### src/rtl/rfd_rot_step_gen.sv
// ---------------------------------------------------------------------------
// rfd_rot_step_gen
//
// Transmit side of the 2-bit Gray-coded rotation interface. A signed shift
// command is accepted in IDLE and replayed as a paced train of single Gray
// steps on rot, one step every STEP_DIV enabled cycles, so a shift-counter
// receiver on the other end accumulates exactly the commanded shift.
//
// Ports:
//   clk        clock
//   rst        asynchronous reset, active-high
//   en         clock enable; all state holds while low
//   cmd_valid  shift command present (sampled only in IDLE)
//   cmd_sh     signed requested shift, CTR_SIZE bits
//   cmd_ready  high while a command can be accepted
//   abort      cancel the command in progress (no done pulse)
//   rot        Gray-coded rotation position, persists across commands
//   busy       command in progress
//   done       one enabled cycle pulse after the commanded shift completes
//   remaining  signed steps still to emit
// ---------------------------------------------------------------------------
module rfd_rot_step_gen #(
  parameter int CTR_SIZE = 5,
  parameter int STEP_DIV = 4
) (
  input  logic                       clk,
  input  logic                       rst,
  input  logic                       en,
  input  logic                       cmd_valid,
  input  logic signed [CTR_SIZE-1:0] cmd_sh,
  output logic                       cmd_ready,
  input  logic                       abort,
  output logic [1:0]                 rot,
  output logic                       busy,
  output logic                       done,
  output logic signed [CTR_SIZE-1:0] remaining
);

  localparam int DIV_W = $clog2(STEP_DIV + 1);
  localparam logic [DIV_W-1:0] DIV_LAST = DIV_W'(STEP_DIV - 1);
  localparam logic signed [CTR_SIZE-1:0] REM_ONE = CTR_SIZE'(1);

  typedef enum logic {
    IDLE = 1'b0,
    STEP = 1'b1
  } state_t;

  state_t                       state_q, state_d;
  logic [1:0]                   rot_q, rot_d;
  logic signed [CTR_SIZE-1:0]   rem_q, rem_d;
  logic signed [CTR_SIZE-1:0]   rem_next;
  logic                         dir_q, dir_d;   // 1 = negative direction
  logic [DIV_W-1:0]             cnt_q, cnt_d;
  logic                         done_q, done_d;

  // One Gray step: positive 00->10->11->01->00, negative is the reverse.
  function automatic logic [1:0] gray_step(input logic [1:0] g, input logic neg);
    logic [1:0] r;
    if (!neg) begin
      case (g)
        2'b00:   r = 2'b10;
        2'b10:   r = 2'b11;
        2'b11:   r = 2'b01;
        default: r = 2'b00;
      endcase
    end else begin
      case (g)
        2'b00:   r = 2'b01;
        2'b01:   r = 2'b11;
        2'b11:   r = 2'b10;
        default: r = 2'b00;
      endcase
    end
    return r;
  endfunction

  always_comb begin
    state_d  = state_q;
    rot_d    = rot_q;
    rem_d    = rem_q;
    dir_d    = dir_q;
    cnt_d    = cnt_q;
    done_d   = done_q;
    // Moving toward zero from the most negative command never overflows,
    // since remaining only ever shrinks in magnitude.
    rem_next = dir_q ? (rem_q + REM_ONE) : (rem_q - REM_ONE);

    if (en) begin
      done_d = 1'b0;
      case (state_q)
        IDLE: begin
          // abort is meaningless here and must not block an accept
          if (cmd_valid) begin
            if (cmd_sh == '0) begin
              done_d = 1'b1;
            end else begin
              rem_d   = cmd_sh;
              dir_d   = cmd_sh[CTR_SIZE-1];
              cnt_d   = '0;
              state_d = STEP;
            end
          end
        end
        STEP: begin
          if (abort) begin
            // abort takes priority over a step due on the same edge
            state_d = IDLE;
            rem_d   = '0;
            cnt_d   = '0;
          end else if (cnt_q == DIV_LAST) begin
            cnt_d = '0;
            rot_d = gray_step(rot_q, dir_q);
            rem_d = rem_next;
            if (rem_next == '0) begin
              state_d = IDLE;
              done_d  = 1'b1;
            end
          end else begin
            cnt_d = cnt_q + DIV_W'(1);
          end
        end
        default: state_d = IDLE;
      endcase
    end
  end

  always_ff @(posedge clk or posedge rst) begin
    if (rst) begin
      state_q <= IDLE;
      rot_q   <= 2'b00;
      rem_q   <= '0;
      dir_q   <= 1'b0;
      cnt_q   <= '0;
      done_q  <= 1'b0;
    end else begin
      state_q <= state_d;
      rot_q   <= rot_d;
      rem_q   <= rem_d;
      dir_q   <= dir_d;
      cnt_q   <= cnt_d;
      done_q  <= done_d;
    end
  end

  assign rot       = rot_q;
  assign remaining = rem_q;
  assign done      = done_q;
  assign cmd_ready = (state_q == IDLE);
  assign busy      = (state_q == STEP);

endmodule
### config.mk
export PLATFORM = ihp-sg13g2
export DESIGN_NAME = rfd_rot_step_gen
export DESIGN_NICKNAME = d
export VERILOG_FILES = /design/src/rtl/rfd_rot_step_gen.sv
export SDC_FILE = /design/constraint.sdc
export NUM_CORES = 1
export LEC_CHECK = 0
export CAP_MARGIN = 40
export CORE_MARGIN = 17
export CORE_UTILIZATION = 30
export CTS_CLUSTER_SIZE = 4
export DETAILED_ROUTE_END_ITERATION = 8
export DONT_BUFFER_PORTS = 1
export PLACE_DENSITY = 0.55
export SYNTH_ARGS = -nofsm -noshare
export SYNTH_HDL_FRONTEND = slang
export SYNTH_SLANG_ARGS = --single-unit
### constraint.sdc
create_clock -name clk -period 1.25 [get_ports clk]
set_input_delay 0.0625 -clock clk [delete_from_list [all_inputs] [get_ports clk]]
set_output_delay 0.0625 -clock clk [all_outputs]
set_load 0.02 [all_outputs]
== Word-level counts from Yosys, hierarchy flattened ==
Cells that the tools add are included.

* $mul: 0
* $lt $le $gt $ge: 0
* Bitwise logic cells: 3
* Reductions and logical operators: 7
* Shift operators: 0
* Multiplexer cells: 26
* Add/sub/neg operators: 3
* Eq/ne operators: 7
* Div/mod/pow operators: 0

{| class="wikitable"
|+ Operators with widths
! cell !! count
|-
| 5-bit 2-to-1 mux || 5
|-
| 3-bit 2-to-1 mux || 4
|-
| 2-bit one-hot mux with 3 select lines || 2
|-
| 4-bit AND reduction || 3
|-
| 5-bit zero test || 2
|-
| 1-bit 2-to-1 mux || 10
|-
| 5-bit one-hot mux with 2 select lines || 1
|-
| 3-bit one-hot mux with 2 select lines || 1
|-
| 5-bit by 2-bit adder with 5-bit output, second input constant || 1
|-
| 5-bit by 2-bit subtractor with 5-bit output, second input constant || 1
|-
| 2-bit == test, second input constant || 2
|-
| 2-bit inequality test, second input constant || 2
|-
| 1-bit one-hot mux with 2 select lines || 2
|-
| 3-bit by 1-bit adder with 3-bit output, second input constant || 1
|-
| 3-bit by 2-bit == test with 1-bit output, second input constant || 1
|-
| 3-bit by 2-bit inequality test with 1-bit output, second input constant || 1
|-
| 1-bit NOT || 3
|-
| 3-bit AND reduction || 1
|-
| 2-bit by 1-bit == test with 1-bit output, second input constant || 1
|-
| 2-bit zero test || 1
|-
| 2-bit 2-to-1 mux || 1
|}

* Bits in latches: 0
* Word-level logic and storage cells: 52
* Output and inout bits: 10
* Input bits: 10
* Memory bits (read-only): 0
* RAM bits: 0
* Register bits after elaboration: 13
* Memories kept: 0

== Logic depth before layout (Yosys ltp) ==
Gate-level depths: netlist of the first run.

* Depth in word-level cells: 7
* Mapped depth: 6
* Depth with buffers taken out: 4

== Worst setup path before layout of the first run ==
No wires, ideal clock.

* Kind: register to register
* Start: register state_q, in the netlist busy
* End: register rem_q[1], in the netlist remaining[1]
* Path buffers: 2
* Library setup time: 0.138 ns
* Cell stages (with the launch flop): 7
* Clock period less this slack: 1.024 ns
* Slack: 0.226 ns
* Required time: 1.112 ns
* Data arrival time: 0.887 ns
* Cells stage by stage: dfrbpq_1 -> buf_8 -> o21ai_1 -> a21o_1 -> buf_4 -> a21o_2 -> a221oi_1

* Longest elaborated chain between the ends: 3
* Elaborated cells on any way between the ends: 6
* Classes of those cells: eq/ne: 3; mux: 1; bitwise: 1; reduce/logical: 1

{| class="wikitable"
|+ RTL lines
! item !! line !! source
|-
| start, declared || 48 || <nowiki>state_t state_q, state_d;</nowiki>
|-
| start signal, assigned || 136 || <nowiki>state_q <= state_d;</nowiki>
|-
| 1-bit NOT || - ||
|-
| 2-bit inequality test (no line) || - ||
|-
| 4-bit AND reduction (no line) || - ||
|-
| end signal, assigned || 138 || <nowiki>rem_q <= rem_d;</nowiki>
|-
| end, declared || 50 || <nowiki>logic signed [CTR_SIZE-1:0] rem_q, rem_d;</nowiki>
|}

Parallel ways exist; a longest one is shown, timed or not.
A chain may end at the register's enable or synchronous reset.

== Worst setup path in the final report of the first run ==
* Start: register cnt_q[0]
* End: register rem_q[1], in the netlist remaining[1]

* Longest elaborated chain between the ends: 3

{| class="wikitable"
|+ RTL lines
! item !! line !! source
|-
| start, declared || 53 || <nowiki>logic [DIV_W-1:0] cnt_q, cnt_d;</nowiki>
|-
| start signal, assigned || 140 || <nowiki>cnt_q <= cnt_d;</nowiki>
|-
| 3-bit by 2-bit == test with 1-bit output || 110 || <nowiki>end else if (cnt_q == DIV_LAST) begin</nowiki>
|-
| 3-bit by 2-bit inequality test with 1-bit output (no line) || - ||
|-
| 4-bit AND reduction (no line) || - ||
|}

No other way between the ends.

==> flow_summary.json, run 1 <==
{
  "status": "complete, no violations",
  "top_layer_used": "Metal4",
  "p_per_area_nw_per_um2": 862,
  "synth_flop_cell": "dfrbpq_1",
  "crit_path_end_kind": "flip-flop",
  "io-pin-count": 20,
  "cts.sinks": 13,
  "hold_violations": 0,
  "drc": 0,
  "viasPerCell": 6.76,
  "globalplace.congestion": 0.491,
  "yosys_warnings": 1,
  "wire_per_inst_um": 26.4,
  "grt_usage": 0.0383,
  "grt_pass1_vias": 715,
  "vias": 744,
  "critPathKind": "reg2reg",
  "cts-buffers-inserted": 3,
  "num_rows": 18,
  "max-cap-violations": 0,
  "synth_common_cells": "14 x nor2_1, 13 x dfrbpq_1, 10 x o21ai_1",
  "fin_setup_tns_ps": 0,
  "clockRootBuffer": "buf_4",
  "synthSimpleGateAreaFrac": 0.260,
  "ys_seq_elements": 13,
  "peakVddDrop_mv": 6.56,
  "post-route-min-period_ps": 1090,
  "leakagePower_nw": 209,
  "insertion_delay_ps": 180,
  "max_freq_mhz": 915,
  "setup_viol": 0,
  "antenna_found_initial": 0,
  "synth_compound_area_frac": 0.176,
  "cp.required_ps": 1280,
  "hp-class": "in2reg",
  "netlist_instances": 103,
  "n_tap_cell": 0,
  "ys_seq_area_frac": 0.412,
  "grt.overflow.total": 0,
  "ctsResizeCount": 0,
  "syn_avg_cell_area_um2": 15.0,
  "route.metal4.wl_um": 58,
  "clk_path_buf_depth": 2,
  "clock_skew_ps": 4.93,
  "cts.htree.levels": 1,
  "drv_fanout": 0,
  "initial_utilization": 0.319,
  "dieArea_um2": 11200,
  "synthDistinctLibCells": 26,
  "cts.clk_slew.worst_paths_ps": 50,
  "rsz0062_at_grt": "no",
  "worst_slew_pin_slew_ps": 296,
  "drv_slew": 0,
  "crit_fanout": 8,
  "drt_iter0_drc": 48,
  "port_buffers": 0,
  "routed_wl_um": 2910,
  "grt_pass1_wl_um": 4540,
  "maxSlewHeadroom": 0.882,
  "syn-cell-area_um2": 1540,
  "core_area_um2": 4830,
  "synth.top_cell.area_share": 0.412,
  "synth_mux_area_frac": 0.0470,
  "cts_tree": "done",
  "start_kind": "flip-flop",
  "synth.most_common_cell": "nor2_1",
  "synth_comb_area_leader": "simple AND/OR/NAND/NOR gates",
  "drt-metal2-wl_um": 1440,
  "final_antenna_net_count": 0,
  "synth_xor_area_frac": 0.0282,
  "dpl.hpwl_um": 2400,
  "dr.pass1.iters": 4,
  "drive_above_1_share": 0.0545,
  "die_height_um": 106,
  "area_growth_pct": 2.00,
  "hold_buffers": 0,
  "syn_nets": 113,
  "n_antenna_cell": 0,
  "die_x_um": 106,
  "total_power_mw": 1.36,
  "wl_metal3_um": 1410,
  "post-route-period-util": 0.874,
  "synth_area_leader_cell": "dfrbpq_1",
  "final_nets": 121,
  "n_fill_cell": 319,
  "yosys-top-cells-area": "dfrbpq_1 41%, nor2_1 6.6%, o21ai_1 5.9%",
  "crit_arrival_ps": 1130,
  "cts_setup_buffers": 0,
  "grt_max_degree": 9
}
==> layout by cell type (no fill, tap or decap) <==
cell and n:
a21oi_1 4, and4_1 2, buf_1 7, nor2_2 1, dfrbpq_1 13, xor2_1 1, or2_1 4, a21o_1 2
nand2_1 6, nor2b_1 4, a22oi_1 3, nor2_1 14, inv_1 10, a21o_2 1, mux2_1 4, buf_4 3
o21ai_1 10, nand3b_1 2, nor4_1 3, nand2b_1 1, xnor2_1 2, a221oi_1 5, nor2b_2 1, nor3_1 3
and2_1 4
==> metrics by stage <==
stage | worst slack, ps | cells | area (µm²) | util | hold WS [ps]
3_3_place_gp | 202 | 106 | 1530 | 0.316 | 197
3_5_place_dp | 185 | 106 | 1530 | 0.316 | 199
4_1_cts | 173 | 110 | 1570 | 0.326 | 6.26
6_report | 157 | 110 | 1570 | 0.326 | 11.2
2_1_floorplan | 226 | 103 | 1540 | - | 190
5_1_grt | 88.2 | 110 | 1570 | 0.326 | 3.59
==> final timing paths <==
kind / startpoint / end / slack, ps / cells past startpoint
max reg2reg: cnt_q[0] / remaining[1] / 160 / 3
max in group asynchronous: rst / remaining[4] / 830 / 2
min reg2reg: cnt_q[2] / cnt_q[2] / 280 / 2
max: cnt_q[0] / remaining[1] / 160 / 3
min: cmd_sh[4] / dir_q / 10 / 1
min in group asynchronous: rst / cnt_q[0] / 190 / 1
==> metal layers <==
metal,global-route usage,vias to the layer above
Metal1,-,382
Metal2,0.0921,348
Metal3,0.0642,14
Metal4,0,0
Metal5,0,-
==> power breakdown <==
part / switching (mW) / internal (mW)
Sequential: 0.119 / 0.701
Combinational: 0.200 / 0.154
Clock: 0.0927 / 0.0911
==> worst max-delay path, stage by stage, from the launching register on <==
cell      delay [ps]
dfrbpq_1         240
nand3b_1         290
a21o_2           250
a221oi_1         170
==> layout make-up <==
class,count,area (µm²),area share
clock buffer,3,43.5,0.0276
sequential,13,637,0.404
multi-input combinational,77,789,0.501
inverter,9,49.0,0.0311
timing repair buffer,7,50.8,0.0323
clock inverter,1,5.44,0.00346
==> flip-flops by register name (all words and copies together) (netlist names) <==
| register | count |
|---|---|
| remaining | 5 |
| cnt_q | 3 |
| rot | 2 |
| busy | 1 |
| dir_q | 1 |
| done | 1 |
==> logic make-up (layout without fill, tap and decap cells) <==
kind of cell	after synthesis	in the layout
simple gates	45	45
compound gates	25	25
flops	13	13
buf+inv	13	20
mux	4	4
xor+xnor	3	3
Note: power is estimated with default switching activity, not from simulation.
==> run 2: changes to the inputs <==
--- a/config.mk
+++ b/config.mk
@@ -5,6 +5,7 @@
 export SDC_FILE = /design/constraint.sdc
 export NUM_CORES = 1
 export LEC_CHECK = 0
+export ABC_AREA = 1
 export CAP_MARGIN = 40
 export CORE_MARGIN = 17
 export CORE_UTILIZATION = 30
==> run 2 against run 1 <==
  * Worst hold slack better by 32 ps
  * Non-clock buffer count stayed put
  * Combinational power grew 37%
  * Sequential cell count did not move
  * Maximum frequency fell by 3.6%
  * Clock skew is 0.97 ps higher
  * Clock power is essentially flat
  * First-iteration DRC count decreased by 42%
  * Register-to-register slack is essentially flat
  * Core utilization increased by 0.53 points
==> flow_summary.json, run 2 <==
{
  "core_area_um2": 4870,
  "pwr-share-seq": 0.559,
  "initial_utilization": 0.321,
  "p_int_mw": 1.02,
  "fin_setup_tns_ps": 0,
  "n_fill_cell": 325,
  "syn_nets": 119,
  "grt_pass1_vias": 748,
  "stdcell_area_um2": 1610,
  "switchingPower_mw": 0.508,
  "synth.top_cell.area_share": 0.408,
  "syn-cell-area_um2": 1560,
  "crit_arrival_ps": 1200,
  "drc": 0,
  "area_growth_pct": 3.14,
  "crit_path_end_kind": "flip-flop",
  "antenna_found_initial": 0,
  "clk_path_buf_depth": 2,
  "final_common_cell": "inv_1",
  "cts_tree": "done",
  "netlist_instances": 109,
  "worst_slew_pin_slew_ps": 242,
  "ys_seq_elements": 13,
  "die_height_um": 106,
  "clockRootBuffer": "buf_4",
  "synthDistinctLibCells": 26,
  "placed_cells": 113,
  "clock_skew_ps": 5.89,
  "cts.clk_slew.worst_paths_ps": 50,
  "p_comb_frac": 0.318,
  "postPlaceCellArea_um2": 1550,
  "drt_iter0_drc": 28,
  "cts-buffers-inserted": 3,
  "grt_pass1_wl_um": 4520,
  "final_antenna_net_count": 0,
  "num_rows": 18,
  "grt_max_degree": 9,
  "dr.pass1.iters": 4,
  "ys_seq_area_frac": 0.408,
  "p_per_area_nw_per_um2": 946,
  "largest_register_ffs": 5,
  "rsz0062_at_grt": "no",
  "post-route-period-util": 0.907,
  "cts_setup_buffers": 0,
  "max_freq_mhz": 882,
  "insertion_delay_ps": 180,
  "critPathKind": "in2reg",
  "peakVddDrop_mv": 4.16,
  "wire_per_inst_um": 24.1,
  "drive_above_1_share": 0.161,
  "port_buffers": 0,
  "io-pin-count": 20,
  "synth_common_cells": "16 x inv_1, 16 x nand2_1, 13 x dfrbpq_1",
  "yosys-top-cells-area": "dfrbpq_1 41%, nand2_1 7.4%, inv_1 5.6%",
  "grt_usage": 0.0386,
  "cp.required_ps": 1310,
  "synth_flop_cell": "dfrbpq_1",
  "layout_common_cells": "17 x inv_1, 16 x nand2_1, 13 x dfrbpq_1",
  "dpl.hpwl_um": 2340,
  "die_x_um": 106,
  "vias": 715,
  "final_nets": 129,
  "globalplace.congestion": 0.489,
  "regArea_um2": 637,
  "hp-class": "in2reg",
  "viasPerCell": 6.06,
  "crit_fanout": 7,
  "syn_avg_cell_area_um2": 14.3,
  "multi_input_area_um2": 753,
  "leakagePower_nw": 208,
  "drv_slew": 0,
  "max-cap-violations": 0,
  "start_kind": "primary input",
  "cts.sinks": 13,
  "dieArea_um2": 11300,
  "post-route-min-period_ps": 1130,
  "instances_no_fill": 118,
  "cts.htree.levels": 1,
  "drv_fanout": 0,
  "maxSlewHeadroom": 0.903,
  "hold_violations": 0,
  "swShare": 0.333,
  "setup_viol": 0,
  "synth_area_leader_cell": "dfrbpq_1",
  "grt.overflow.total": 0,
  "power.share.clock": 0.123,
  "status": "complete, no violations",
  "yosys_warnings": 1,
  "routed_wl_um": 2850,
  "n_antenna_cell": 0,
  "n_tap_cell": 0
}
[run 2: final timing paths]
path,start,end,slack (ps),cells past startpoint
setup / recovery,cmd_sh[4],remaining[3],120,10
hold / removal,cmd_sh[2],remaining[2],40,2
setup reg to reg,remaining[2],busy,160,7
hold reg to reg,cnt_q[2],cnt_q[2],270,2
max in group asynchronous,rst,busy,800,2
min in group asynchronous,rst,remaining[4],140,1
[run 2: what timing repair did]
item,CTS,global route
hold buffers,1,0
endpoints found under the hold margin,1,0
gates resized for setup,0,0
[run 2: metrics by stage]
stage | worst slack (ps) | utilization | hold WS [ps] | total power [mW]
detailed placement | 190 | 0.318 | 188 | 1.35
floorplan | 246 | - | 177 | 1.27
global route | 22.1 | 0.331 | 45.3 | 1.62
CTS | 110 | 0.331 | 38.2 | 1.54
global placement | 201 | 0.318 | 185 | 1.33
finish | 116 | 0.331 | 42.9 | 1.52
[run 2: kinds of logic after synthesis]
family          after synthesis  synth area share
simple gates                 48             0.279
xor+xnor                      6            0.0558
compound gates               19             0.124
buf+inv                      21             0.110
mux                           2            0.0232
flops                        13             0.408
[run 2: area by class of cell]
type | count | share of cell area
Clock buffer | 3 | 0.0270
Clock inverter | 1 | 0.00338
Inverter | 19 | 0.0698
Multi-Input combinational cell | 75 | 0.467
Sequential cell | 13 | 0.395
Timing Repair Buffer | 7 | 0.0372
[run 2: power groups by stage]
stage | Clock (mW) | Sequential, mW | Combinational, mW
after CTS | 0.194 | 0.859 | 0.485
after floorplan | 0 | 0.850 | 0.421
after global routing | 0.211 | 0.869 | 0.538
final | 0.187 | 0.852 | 0.485
after global placement | 0 | 0.864 | 0.470
after detailed placement | 0 | 0.866 | 0.480
[run 2: metal layers]
layer   part of all wire  routed length (µm)  track usage  up-vias
Metal5                 0                   0            0        -
Metal2              0.54                1550       0.0956      329
Metal1                 -                   -            -      382
Metal4            0.0095                  27            0        0
Metal3              0.45                1270       0.0626        4
[run 2: critical path: stages]
cell and delay, ps:
dlygate4sd3_1 370, inv_2 40, nand2b_1 50, nand2b_2 130, nand2_2 40, a21oi_2 70, o21ai_1 100, buf_1 190
nor2b_1 70, a21oi_1 70
